===== src/rtl/conv_pkg.sv =====
// Shared types for the streaming 3x3 convolution datapath: sequencer state
// encoding and the per-window image-edge flags consumed by the MAC stage.
package conv_pkg;

    localparam int KERNEL_DIM = 3;

    typedef enum logic [1:0] {
        IDLE  = 2'd0,
        FILL  = 2'd1,
        RUN   = 2'd2,
        FLUSH = 2'd3
    } seq_state_e;

    typedef struct packed {
        logic top;
        logic bottom;
        logic left;
        logic right;
    } edge_t;

endpackage


===== src/rtl/conv_pos_cnt.sv =====
// Raster (row,col) position counter against captured frame limits; col wraps
// at col_max_i and bumps row, row wraps at row_max_i.
module conv_pos_cnt #(
    parameter int WW = 11,
    parameter int HW = 11
) (
    input  logic          clk,
    input  logic          arst,
    input  logic          clr_i,
    input  logic          inc_i,
    input  logic [WW-1:0] col_max_i,
    input  logic [HW-1:0] row_max_i,
    output logic [HW-1:0] row_o,
    output logic [WW-1:0] col_o,
    output logic          first_col_o,
    output logic          last_col_o,
    output logic          first_row_o,
    output logic          last_row_o
);

    logic [HW-1:0] row_q, row_d;
    logic [WW-1:0] col_q, col_d;

    always_comb begin
        row_d = row_q;
        col_d = col_q;
        if (clr_i) begin
            row_d = '0;
            col_d = '0;
        end else if (inc_i) begin
            if (col_q == col_max_i) begin
                col_d = '0;
                row_d = (row_q == row_max_i) ? '0 : row_q + HW'(1);
            end else begin
                col_d = col_q + WW'(1);
            end
        end
    end

    always_ff @(posedge clk or posedge arst) begin
        if (arst) begin
            row_q <= '0;
            col_q <= '0;
        end else begin
            row_q <= row_d;
            col_q <= col_d;
        end
    end

    assign row_o       = row_q;
    assign col_o       = col_q;
    assign first_col_o = (col_q == '0);
    assign last_col_o  = (col_q == col_max_i);
    assign first_row_o = (row_q == '0);
    assign last_row_o  = (row_q == row_max_i);

endmodule


===== src/rtl/conv_window_sequencer.sv =====
// Frame scheduler for the 3x3 convolution: fills the line buffers, then emits
// one window event per pixel (in order, 1:1 with inputs) and drains at frame end.
module conv_window_sequencer
    import conv_pkg::*;
#(
    parameter  int W_MAX = 1024,
    parameter  int H_MAX = 1024,
    localparam int WW    = $clog2(W_MAX + 1),
    localparam int HW    = $clog2(H_MAX + 1)
) (
    input  logic          clk,
    input  logic          arst,
    input  logic          start,
    input  logic [WW-1:0] cfg_width,
    input  logic [HW-1:0] cfg_height,
    output logic          busy,
    output logic          cfg_err,
    output logic          done,
    input  logic          in_vld,
    output logic          in_rdy,
    output logic          in_push,
    output logic          out_vld,
    input  logic          out_rdy,
    output logic [HW-1:0] out_row,
    output logic [WW-1:0] out_col,
    output logic [3:0]    out_edge
);

    function automatic logic cfg_ok(input logic [WW-1:0] w, input logic [HW-1:0] h);
        return (w >= WW'(2)) && (w <= WW'(W_MAX)) && (h >= HW'(2)) && (h <= HW'(H_MAX));
    endfunction

    seq_state_e    state_q, state_d;
    logic [WW-1:0] cfg_w_q, cfg_w_d;
    logic [HW-1:0] cfg_h_q, cfg_h_d;
    logic [WW-1:0] fill_q, fill_d;
    logic          cfg_err_q, cfg_err_d;
    logic          out_vld_q, out_vld_d;
    logic [HW-1:0] out_row_q, out_row_d;
    logic [WW-1:0] out_col_q, out_col_d;
    edge_t         out_edge_q, out_edge_d;

    logic          free, start_ok, in_last, last_shown, final_hs, out_adv;
    logic [WW-1:0] col_max;
    logic [HW-1:0] row_max;

    logic [HW-1:0] in_row_unused;
    logic [WW-1:0] in_col_unused;
    logic          in_first_row_unused, in_first_col_unused;
    logic          in_last_row, in_last_col;

    logic [HW-1:0] o_row;
    logic [WW-1:0] o_col;
    logic          o_first_row, o_last_row, o_first_col, o_last_col;

    assign col_max    = cfg_w_q - WW'(1);
    assign row_max    = cfg_h_q - HW'(1);
    assign free       = !out_vld_q || out_rdy;
    assign in_rdy     = (state_q == FILL) || ((state_q == RUN) && free);
    assign in_push    = in_vld && in_rdy;
    assign start_ok   = (state_q == IDLE) && start && cfg_ok(cfg_width, cfg_height);
    assign in_last    = in_last_row && in_last_col;
    // The bottom-right window is always the last one of the frame.
    assign last_shown = out_vld_q && out_edge_q.bottom && out_edge_q.right;
    assign final_hs   = (state_q == FLUSH) && last_shown && out_rdy;
    assign out_adv    = ((state_q == RUN) && in_push) ||
                        ((state_q == FLUSH) && free && !last_shown);

    conv_pos_cnt #(.WW(WW), .HW(HW)) u_in_pos (
        .clk         (clk),
        .arst        (arst),
        .clr_i       (start_ok),
        .inc_i       (in_push),
        .col_max_i   (col_max),
        .row_max_i   (row_max),
        .row_o       (in_row_unused),
        .col_o       (in_col_unused),
        .first_col_o (in_first_col_unused),
        .last_col_o  (in_last_col),
        .first_row_o (in_first_row_unused),
        .last_row_o  (in_last_row)
    );

    conv_pos_cnt #(.WW(WW), .HW(HW)) u_out_pos (
        .clk         (clk),
        .arst        (arst),
        .clr_i       (start_ok),
        .inc_i       (out_adv),
        .col_max_i   (col_max),
        .row_max_i   (row_max),
        .row_o       (o_row),
        .col_o       (o_col),
        .first_col_o (o_first_col),
        .last_col_o  (o_last_col),
        .first_row_o (o_first_row),
        .last_row_o  (o_last_row)
    );

    always_comb begin
        state_d   = state_q;
        cfg_w_d   = cfg_w_q;
        cfg_h_d   = cfg_h_q;
        fill_d    = fill_q;
        cfg_err_d = 1'b0;
        case (state_q)
            IDLE: begin
                if (start) begin
                    if (cfg_ok(cfg_width, cfg_height)) begin
                        state_d = FILL;
                        cfg_w_d = cfg_width;
                        cfg_h_d = cfg_height;
                        fill_d  = '0;
                    end else begin
                        cfg_err_d = 1'b1;
                    end
                end
            end
            // One full row plus one pixel must be buffered before the first window.
            FILL: begin
                if (in_push) begin
                    if (fill_q == cfg_w_q) state_d = RUN;
                    else                   fill_d  = fill_q + WW'(1);
                end
            end
            RUN: begin
                if (in_push && in_last) state_d = FLUSH;
            end
            FLUSH: begin
                if (final_hs) state_d = IDLE;
            end
            default: state_d = IDLE;
        endcase
    end

    always_comb begin
        out_vld_d  = out_vld_q;
        out_row_d  = out_row_q;
        out_col_d  = out_col_q;
        out_edge_d = out_edge_q;
        if (out_adv) begin
            out_vld_d  = 1'b1;
            out_row_d  = o_row;
            out_col_d  = o_col;
            out_edge_d = '{top: o_first_row, bottom: o_last_row,
                           left: o_first_col, right: o_last_col};
        end else if (out_rdy) begin
            out_vld_d = 1'b0;
        end
    end

    always_ff @(posedge clk or posedge arst) begin
        if (arst) begin
            state_q    <= IDLE;
            cfg_w_q    <= '0;
            cfg_h_q    <= '0;
            fill_q     <= '0;
            cfg_err_q  <= 1'b0;
            out_vld_q  <= 1'b0;
            out_row_q  <= '0;
            out_col_q  <= '0;
            out_edge_q <= '0;
        end else begin
            state_q    <= state_d;
            cfg_w_q    <= cfg_w_d;
            cfg_h_q    <= cfg_h_d;
            fill_q     <= fill_d;
            cfg_err_q  <= cfg_err_d;
            out_vld_q  <= out_vld_d;
            out_row_q  <= out_row_d;
            out_col_q  <= out_col_d;
            out_edge_q <= out_edge_d;
        end
    end

    assign busy     = (state_q != IDLE);
    assign cfg_err  = cfg_err_q;
    assign done     = final_hs;
    assign out_vld  = out_vld_q;
    assign out_row  = out_row_q;
    assign out_col  = out_col_q;
    assign out_edge = out_edge_q;

endmodule


===== config.mk =====
export PLATFORM = asap7
export DESIGN_NAME = conv_window_sequencer
export DESIGN_NICKNAME = d
export VERILOG_FILES = /design/src/rtl/conv_pkg.sv /design/src/rtl/conv_pos_cnt.sv /design/src/rtl/conv_window_sequencer.sv
export SDC_FILE = /design/constraint.sdc
export NUM_CORES = 1
export LEC_CHECK = 0
export BUFFER_PORTS_ARGS = -buffer_cell BUFx2_ASAP7_75t_R
export CAP_MARGIN = 20
export CORE_MARGIN = 2
export CORE_UTILIZATION = 55
export CORNER = TC
export CTS_CLUSTER_SIZE = 20
export DETAILED_ROUTE_END_ITERATION = 6
export PLACE_DENSITY = 0.79
export REMOVE_ABC_BUFFERS = 1
export SYNTH_ARGS = -nofsm -noshare
export SYNTH_HDL_FRONTEND = slang
export SYNTH_SLANG_ARGS = --single-unit

===== constraint.sdc =====
# times in ps, capacitances in fF
create_clock -name clk -period 410 [get_ports clk]
set_clock_uncertainty 15 [all_clocks]
set_input_delay 41 -clock clk [delete_from_list [all_inputs] [get_ports clk]]
set_output_delay 41 -clock clk [all_outputs]
set_load 1 [all_outputs]

==> results of run 1 <==
path summary, 6_finish.rpt:
kind | endpoint | cells past startpoint
setup / recovery | u_in_pos.row_o[7] | 9
hold / removal | u_in_pos.col_o[1] | 4
setup reg to reg | u_in_pos.row_o[7] | 9
hold reg to reg | out_row[1] | 2
max in group asynchronous | u_out_pos.col_o[2] | 5
min in group clk | cfg_err | 4
layout make-up:
class	count	share of cell area, %
tap	100	2.33
multi-input combinational	513	45.6
inverter	74	2.61
clock buffer	10	0.896
tie	107	3.74
sequential	107	32.4
timing repair buffer	182	11.8
clock inverter	6	0.629
cells in the mapped netlist, types with 2 or more instances:
library cell	count	area, µm²
DFFASRHQNx1	107	40.6
OA21x2	75	7.65
INVx1	74	3.24
NAND2x1	66	5.77
XNOR2x2	45	7.22
BUFx2	44	3.21
AO21x1	35	3.06
OR3x1	32	2.80
AND3x1	31	2.71
OAI21x1	30	3.50
XOR2x2	28	4.49
AND2x2	25	2.19
OR2x2	19	1.66
OR4x1	17	1.74
AND4x1	15	1.53
AOI21x1	14	1.63
NOR2x1	12	1.05
AND5x1	11	1.28
OR5x1	10	1.17
BUFx3	8	0.700
NOR3x1	7	1.12
OA211x2	6	0.700
AND4x2	5	0.583
AOI211x1	5	0.875
NAND3x1	4	0.642
OAI22x1	4	0.583
BUFx6f	3	0.437
XNOR2x1	3	0.525
AND2x4	2	0.292
AND3x2	2	0.204
AO32x1	2	0.233
state kept, by name, summed over array words and instances (netlist names), 4 cells and up:
signal / cells
cfg_w_q: 11
u_in_pos.row_o: 11
u_out_pos.col_o: 11
out_row: 11
cfg_h_q: 11
fill_q: 11
out_col: 11
u_in_pos.col_o: 11
u_out_pos.row_o: 11
out_edge: 4
worst max-delay path, stage by stage (launching register included):
cell and delay [ps]:
DFFASRHQNx1 73, BUFx6f 26, AND5x2 45, AND3x1 28, OA211x2 25, AND4x2 41, AOI21x1 26, OR5x1 50
XOR2x2 37, AND2x4 18
metal layers:
metal	share of wire, %	vias up	track usage, %
M2	39	4245	19.7
M3	48	452	15.8
M7	0	-	0
M5	3.0	0	2.28
M1	-	2921	-
M4	9.1	55	1.52
M6	0	0	0
cells in the final DEF (no fill, tap or decap), drive strengths merged, types with 10 or more instances in the layout:
cell / synthesis / layout
OA21: 75 / 75
XNOR2: 48 / 48
AND5: 12 / 12
OR4: 17 / 17
OAI21: 30 / 30
AND2: 27 / 27
AOI21: 14 / 14
AND4: 20 / 20
BUF: 56 / 192
AND3: 33 / 33
DFFASRHQN: 107 / 107
INV: 74 / 79
TIEHI: 1 / 107
AO21: 35 / 35
XOR2: 28 / 28
NOR2: 12 / 12
OR2: 19 / 19
NAND2: 66 / 66
OR3: 32 / 32
OR5: 10 / 10
kinds of logic after synthesis:
kind of cell / count (synthesis) / share of synthesized area (%)
compound gates: 177 / 18.3
flops: 107 / 38.6
buf+inv: 130 / 7.32
xor+xnor: 76 / 11.6
other cells: 1 / 0.0416
simple gates: 260 / 24.1
metrics by stage:
stage | hold WS (ps) | power, mW | setup slack (ps) | setup TNS [ps]
floorplan | 27.6 | 0.932 | -107 | -3112
global placement | 50.4 | 1.07 | 5.99 | 0
detailed placement | 50.3 | 1.08 | 1.40 | 0
CTS | 2.50 | 1.25 | 2.88 | 0
global route | 1.85 | 1.30 | 0.707 | 0
finish | 4.16 | 1.25 | 6.79 | 0
power breakdown:
part	total [mW]	internal [mW]	switching, mW	leakage [nW]
Sequential	0.467	0.387	0.0804	19.7
Combinational	0.614	0.345	0.269	88.6
Clock	0.169	0.0588	0.111	2.07
Total	1.25	0.791	0.460	110
timing repair:
action | in CTS | in global routing
gates resized for setup | 1 | 3
endpoints found under the hold margin | 57 | 0
setup endpoints to repair | 3 | 7
pin swaps | 1 | 6
setup buffers | 3 | 4
hold buffers | 49 | 0
==> metrics.txt, run 1 <==
endpoints failing hold 0; Seq cells post-synth ~110; FF-to-FF Start cfg_w_q[1]; CTS H-Tree Depth 3; Worst setup startpoint cfg_w_q[1]; cell area after synthesis between 100 and 150 µm²; CP Capture Type flop; pins over their slew limit 0; outcome complete, no violations; n_diodes 0; Worst IR Drop VDD 0.00332 V; design area 125 µm²; routability cong. 0.568; Die Y about 18 µm; Layout Cells excl Fill 1099; vias in the first global route 6773; worst slew pin tran 129 ps; RSZ-0062 raised after global routing no; Skew-Pair Late Insertion Delay 70 ps; area post-placement between 100 and 150 µm²; minimum clock period approximately 400 ps; Leak 110 nW; Max Fclk about 2.5 GHz; register area share after synthesis roughly two fifths; final net count 1021; GRT Residual Overflow 0; ys flop type DFFASRHQNx1; die width 17.8 µm; PwrDens 9990 nW/µm²; maxcap violations 0; CP max FO 7; Post-Syn Instances about 750; Tcrit/Tclk final a little over nine tenths; DR WL M4 around 190 µm; slack of the worst reg-to-reg path just under 7 ps; Critical Path Start Type flop; clk sinks 107; share of post-route cells with drive strength above 1 between 40% and 50%; Clock Tree Root BUFx4; Routed Antenna Nets 0; ys async rst share 100%; final setup fails 0; fillers 967; Placement Rows 50; post-DP HPWL roughly 1.6 mm; Initial Util a little under three fifths; Buffers on Ports a little under 60; multi-input logic area 57.1 µm²; first drt pass iteration count 4; FF/Latch Area between 40 and 50 µm²; number of I/O pins 59; Final Core Density 67.4%; CTS buffer count 9; Critical Path AT between 400 and 500 ps; largest net degree at the start of global routing 75; CTS tree done; syn_area_per_cell around 0.14 µm²; # placed instances 1027; WL final roughly 2.1 mm; critical path required time approximately 450 ps; Vias/cell around 7; min-delay worst type input port to asynchronous set/reset pin; Warnings, synthesis 1; area added between synthesis and finish 19.1%; Worst slew margin around three fifths; die area ~320 µm²; Max clock buf depth 2; core area 186 µm²; Distinct cells, synth slightly above 40; first-pass GRT wire length between 3 and 4 mm; vias between 7000 and 8000; gr usage total between 8 and 9%; routed length on M2 approximately 830 µm; DRC violation total after the first TritonRoute iteration ~210; Residual DRC 0; CP Class flop to flop; clk slew on worst S/H paths about 32 ps; DR WL M3 around 1.0 mm; DR WL/cell approximately 1.9 µm
Note: power is estimated with default switching activity, not from simulation.
==> run 2, diff against run 1 <==
--- a/config.mk
+++ b/config.mk
@@ -8,12 +8,10 @@
 export BUFFER_PORTS_ARGS = -buffer_cell BUFx2_ASAP7_75t_R
 export CAP_MARGIN = 20
 export CORE_MARGIN = 2
-export CORE_UTILIZATION = 55
+export CORE_UTILIZATION = 25
 export CORNER = TC
 export CTS_CLUSTER_SIZE = 20
 export DETAILED_ROUTE_END_ITERATION = 6
-export PLACE_DENSITY = 0.79
-export REMOVE_ABC_BUFFERS = 1
 export SYNTH_ARGS = -nofsm -noshare
 export SYNTH_HDL_FRONTEND = slang
 export SYNTH_SLANG_ARGS = --single-unit
==> run 2 against run 1 <==
Net effect: sequential share of layout area shrank 0.64 points; design area grew 2.0%; hold slack lost 0.62 ps; register-to-register slack lost 3 ps; power grew 1.6%; clock power grew 13%; critical path depth is the same; clock-buffer cell count shrank 1; highest routed layer unchanged; sequential power grew 2%.
==> metrics.txt, run 2 (synthesized netlist as in run 1, its figures left out) <==
outcome complete, no violations; fillers 1916 (+98%); number of I/O pins 59 (unchanged); HP Start out_rdy; reg2reg end u_in_pos.row_o[7]; die width 24.5 µm (+37%); Routed Antenna Nets 0 (unchanged); core area 413 µm² (+120%); Total Power 1.27 mW (+1.6%); worst reg2reg path depth 9 (unchanged); Die Y 24.5 µm (+37%); NetSw 0.483 mW (+4.9%); gr usage total 4.68% (-3.4 points); vias in the first global route 6832 (+0.87%); pins over their slew limit 0 (unchanged); clk slew on worst S/H paths 39 ps (+6 ps); multi-input logic area 57.3 µm² (+0.41%); Skew-Pair Late Insertion Delay 74 ps (+4 ps); Sw Share 38.0% (+1.2 points); Layout Cells excl Fill 1150 (+4.6%); die area 601 µm² (+89%); minimum clock period 406 ps (+3.06 ps); DR WL/cell 1.99 µm (+3.4%); Clk pwr share 15.0% (+1.5 points); design area 128 µm² (+2.0%); largest net degree at the start of global routing 60 (-20%); Hold Path Sink out_vld; n_diodes 0 (unchanged); sequential share of power 37.4% (about the same); highest-count cells in the layout ignoring fill and taps BUFx2 (116), DFFASRHQNx1 (107), TIEHIx1 (107); cell depth of the worst hold path 4; endpoints failing hold 0 (unchanged); share of post-route cells with drive strength above 1 41.9% (+0.46 points); Buffers on Ports 58 (unchanged); maxcap violations 0 (unchanged); Clock Tree Root BUFx4; CP Capture Type flop; RSZ-0062 raised after global routing yes; Tcrit/Tclk final 99.1% (+0.75 points); Max clock buf depth 2 (unchanged); Worst IR Drop VDD 0.00310 V (-6.7%); routability cong. 0.546 (-3.9%); Initial Util 25.4% (-31 points); worst slew pin tran 181 ps (+52.1 ps); clk sinks 107 (unchanged); # placed instances 1069 (+4.1%); final net count 1022 (+0.098%); CP max FO 8 (+1); FF/Latch Area 40.6 µm² (unchanged); GRT Residual Overflow 0 (unchanged); slack of the worst reg-to-reg path 4 ps (-3 ps); PwrDens 9950 nW/µm² (-0.38%); min-delay worst type input port to flop; CTS tree done; area added between synthesis and finish 21.5%; Worst slew margin 43.3% (-16 points); critical path required time 452 ps (+4 ps); combinational power share 47.6% (-1.5 points); area post-placement 120 µm² (+0.64%); Critical Path Start Type flop; vias 7547 (-1.6%); post-DP HPWL 1.78 mm (+12%); CTS H-Tree Depth 3 (unchanged); Leak 111 nW (+0.17%); CP Class flop to flop; Pint 0.789 mW (-0.31%); most common cell after layout, fill and taps aside BUFx2; Max Fclk 2.46 GHz (-0.75%); first-pass GRT wire length 3.61 mm (+5.4%); Setup TNS Final 0 ps (unchanged); CTS buffer count 9 (unchanged); Critical Path AT 448 ps (+7 ps); WL final 2.29 mm (+8.2%); DRC violation total after the first TritonRoute iteration 121 (-42%); Placement Rows 75 (+50%); Vias/cell 6.56 (-6.0%); first drt pass iteration count 4 (unchanged); final setup fails 0 (unchanged); FF-to-FF Start cfg_w_q[2]; Residual DRC 0 (unchanged)
-- run 2: cell count changes in the layout (fill, tap and decap cells not counted), moves of 2 or more --
| cell | previous run | this run |
|---|---|---|
| BUFx2 | 107 | 116 |
| INVx3 | 4 | 1 |
| AND3x2 | 1 | 3 |
| CKINVDCx6p67 | 1 | 3 |
| BUFx3 | 67 | 60 |
| BUFx6f | 8 | 6 |
-- run 2: per-layer routing --
layer  wire length (µm)  global-route usage, %  vias up
M7                    0                      0        -
M6                    0                      0        0
M5                   59                   1.21        0
M4                  150                   1.22       38
M3                 1070                   8.92      297
M2                 1010                   11.5     4289
M1                    -                      -     2923
-- run 2: critical path: stages (launching register included) --
cell         delay, ps
DFFASRHQNx1         80
BUFx6f              31
XOR2x2              33
AND5x1              40
OR3x1               17
AND4x2              41
AOI21x1             26
OR5x1               51
XOR2x2              38
AND2x4              18
-- run 2: area by class of cell --
cell class | count | area share (%)
clock buffers | 9 | 0.719
clock inverters | 7 | 1.44
inverters | 74 | 2.57
multi-input cells | 513 | 44.9
flip-flops and latches | 107 | 31.8
well taps | 150 | 3.42
tie cells | 107 | 3.66
repair buffers | 183 | 11.6
-- run 2: how the worst max path moves through the flow --
stage	start	end	slack, ps	depth (start not counted)
6_report	cfg_w_q[2]	u_in_pos.row_o[7]	4	9
5_1_grt	cfg_w_q[2]	u_in_pos.row_o[7]	-4	9
4_1_cts	cfg_w_q[1]	done	0.6	9
3_5_place_dp	cfg_w_q[2]	u_in_pos.row_o[7]	5	9
3_3_place_gp	cfg_w_q[2]	u_in_pos.row_o[7]	5	9
2_1_floorplan	cfg_w_q[2]	u_in_pos.row_o[7]	1	10
-- run 2: per-stage QoR --
| stage | worst slack [ps] | utilization, % | hold WS [ps] |
|---|---|---|---|
| after floorplan | 1.31 | - | 27.6 |
| after global placement | 4.96 | 28.9 | 49.6 |
| after detailed placement | 4.97 | 28.9 | 51.0 |
| after CTS | 0.600 | 30.7 | 0.167 |
| after global routing | -3.58 | 30.9 | 0.608 |
| final | 3.73 | 30.9 | 3.55 |
-- run 2: timing repair --
action | 4_1_cts | 5_1_grt
setup endpoints to repair | 2 | 6
setup buffers | 4 | 2
gates resized for setup | 2 | 6
pin swaps | 3 | 4
hold buffers | 54 | 5
hold endpoints to repair | 72 | 5
-- run 2: power groups by stage --
stage | clock [mW] | combinational, mW | sequential, mW
after floorplan | 0 | 0.508 | 0.453
after global placement | 0 | 0.585 | 0.486
after CTS | 0.194 | 0.604 | 0.476
after detailed placement | 0 | 0.588 | 0.487
after global routing | 0.203 | 0.639 | 0.482
final | 0.191 | 0.605 | 0.475
==> run 3, diff against run 2 <==
--- a/config.mk
+++ b/config.mk
@@ -8,7 +8,7 @@
 export BUFFER_PORTS_ARGS = -buffer_cell BUFx2_ASAP7_75t_R
 export CAP_MARGIN = 20
 export CORE_MARGIN = 2
-export CORE_UTILIZATION = 25
+export CORE_UTILIZATION = 30
 export CORNER = TC
 export CTS_CLUSTER_SIZE = 20
 export DETAILED_ROUTE_END_ITERATION = 6
==> run 3 against run 2 <==
Net effect: first-iteration DRC count shrank 21%; setup slack gained 0.11 ps; critical path type unchanged; sequential share of layout area shrank 0.34 points; die area shrank 14%; clock power shrank 3%; flip-flop and latch count is the same; sequential power shrank 2%.
==> metrics.txt, run 3 (synthesized netlist as in run 1, its figures left out) <==
slowest CP cell DFFASRHQNx1; pre-CTS WS 1.61 ps (-3.35 ps); outcome complete, no violations; largest net degree at the start of global routing 56 (-6.7%); combinational power share 48.9% (+1.3 points); routability cong. 0.540 (-1.0%); DR WL M3 1.02 mm (-4.0%); highest-count cells in the layout ignoring fill and taps BUFx2 (116), DFFASRHQNx1 (107), TIEHIx1 (107); slack of the worst reg-to-reg path 4 ps (about the same); die area 516 µm² (-14%); Clk pwr share 14.6% (-0.4 points); first-pass GRT wire length 3.49 mm (-3.1%); RSZ-0062 raised after global routing yes; DR WL/cell 1.93 µm (-2.7%); worst slew pin tran 180 ps (-1.16 ps); first drt pass iteration count 4 (unchanged); minimum clock period 406 ps (-0.107 ps); share of post-route cells with drive strength above 1 42.8% (+0.94 points); Skew-Pair Late Insertion Delay 73 ps (about the same); CP max FO 8 (unchanged); WL final 2.24 mm (-2.2%); CP Capture Type flop; Max Fclk 2.46 GHz (about the same); routed length on M2 1.03 mm (+1.5%); Tcrit/Tclk final 99.1% (about the same); post-DP HPWL 1.72 mm (-3.2%); Clock Tree Root BUFx4; # placed instances 1069 (unchanged); Worst slew margin 43.7% (+0.36 points); min setup slack post-route 3.84 ps (+0.107 ps); clk slew on worst S/H paths 39 ps (about the same); Pint 0.794 mW (+0.66%); area post-placement 121 µm² (+0.73%); Worst IR Drop VDD 0.00253 V (-19%); area added between synthesis and finish 22.8%; CTS buffer count 9 (unchanged); Vias/cell 6.54 (-0.29%); NetSw 0.477 mW (-1.1%); vias in the first global route 6675 (-2.3%); CP Class flop to flop; GRT Residual Overflow 0 (unchanged); Leak 114 nW (+3.1%); core area 342 µm² (-17%); clk sinks 107 (unchanged); CTS tree done; reg2reg end u_in_pos.row_o[7]; PwrDens 9840 nW/µm² (-1.1%); Worst path most repeated cell AND4x2; Placement Rows 68 (-9.3%); Top Layer Used M5; final net count 1042 (+2.0%); worst stage delay on the critical path 76 ps (-3 ps); DR WL M4 136 µm (-9.3%); Buffers on Ports 58 (unchanged); CTS H-Tree Depth 3 (unchanged); Sw Share 37.5% (-0.42 points); Max clock buf depth 2 (unchanged); Layout Cells excl Fill 1156 (+0.52%); endpoints failing hold 0 (unchanged); pins over their slew limit 0 (unchanged); crit path cell chain AND4x2, AND4x2, XNOR2x1, AND4x2, AOI21x1, OR5x1, XOR2x2, AND2x4; min-delay worst type input port to asynchronous set/reset pin; design area 129 µm² (+1.1%); critical path required time 450 ps (about the same); Residual DRC 0 (unchanged); FF-to-FF Start cfg_w_q[3]; final setup fails 0 (unchanged); n_diodes 0 (unchanged); Critical Path Start Type flop; worst reg2reg path depth 8 (-1); vias 7564 (+0.23%); sequential share of power 36.5% (-0.9 points); number of I/O pins 59 (unchanged); DRC violation total after the first TritonRoute iteration 95 (-21%); maxcap violations 0 (unchanged); gr usage total 5.23% (+0.55 points); Die Y 22.7 µm (-7.3%); Critical Path AT 446 ps (-2 ps); die width 22.7 µm (-7.3%); Total Power 1.27 mW (about the same); Initial Util 30.7% (+5.3 points); most common cell after layout, fill and taps aside BUFx2; Routed Antenna Nets 0 (unchanged)
-- run 3: cell count changes in the layout (fill, tap and decap cells not counted), moves of 2 or more --
cell          delta
BUFx3           +17
BUFx6f           +3
CKINVDCx6p67     -3
AND3x2           -2
AND3x4           +2
CKINVDCx5p33     +2
-- run 3: timing repair --
item	4_1_cts	5_1_grt
gates resized for setup	0	7
pin swaps	3	15
setup endpoints to repair	2	15
hold buffers	49	9
setup buffers	5	8
endpoints found under the hold margin	75	9
cloned	0	0
-- run 3: worst max-delay path by stage --
stage / start / endpoint / cells past startpoint / slack (ps)
2_1_floorplan: cfg_w_q[2] / u_in_pos.row_o[7] / 10 / 1
3_3_place_gp: cfg_height[7] / u_out_pos.col_o[10] / 9 / 4
3_5_place_dp: cfg_w_q[4] / u_in_pos.row_o[7] / 8 / 2
4_1_cts: cfg_w_q[2] / u_out_pos.row_o[3] / 11 / 0.3
5_1_grt: cfg_w_q[3] / u_in_pos.row_o[7] / 8 / -4
6_report: cfg_w_q[3] / u_in_pos.row_o[7] / 8 / 4
-- run 3: critical path: cells and delay by family, from the launching register on --
kind            cells  cell delay, ps
compound gates      1              25
xor+xnor            2              62
flops               1              76
simple gates        5             209
-- run 3: per-stage QoR --
step                setup TNS [ps]  util (%)  hold WS, ps
CTS                              0      37.2        0.214
detailed placement               0      35.2         49.8
floorplan                        0         -         27.6
finish                           0      37.7         1.30
global route                 -5.87      37.7       -0.390
global placement                 0      35.2         49.8
-- run 3: cell type report --
type | instances | area, µm²
Sequential cell | 107 | 40.6
Fill cell | 1643 | 213
Inverter | 74 | 3.27
Clock buffer | 9 | 0.919
Tap cell | 136 | 3.97
Clock inverter | 7 | 1.91
Tie cell | 107 | 4.68
Timing Repair Buffer | 203 | 16.6
Multi-Input combinational cell | 513 | 57.2
-- run 3: per-layer routing --
| layer | up-vias | track usage (%) |
|---|---|---|
| M3 | 250 | 9.64 |
| M6 | 0 | 0 |
| M2 | 4322 | 13.4 |
| M5 | 0 | 1.33 |
| M4 | 29 | 1.22 |
| M1 | 2963 | - |
| M7 | - | 0 |
-- run 3: power groups by stage --
stage | Combinational, mW | Clock (mW) | Sequential, mW
finish | 0.622 | 0.186 | 0.464
global route | 0.655 | 0.199 | 0.471
CTS | 0.620 | 0.189 | 0.465
detailed placement | 0.605 | 0 | 0.477
global placement | 0.603 | 0 | 0.476
floorplan | 0.508 | 0 | 0.453
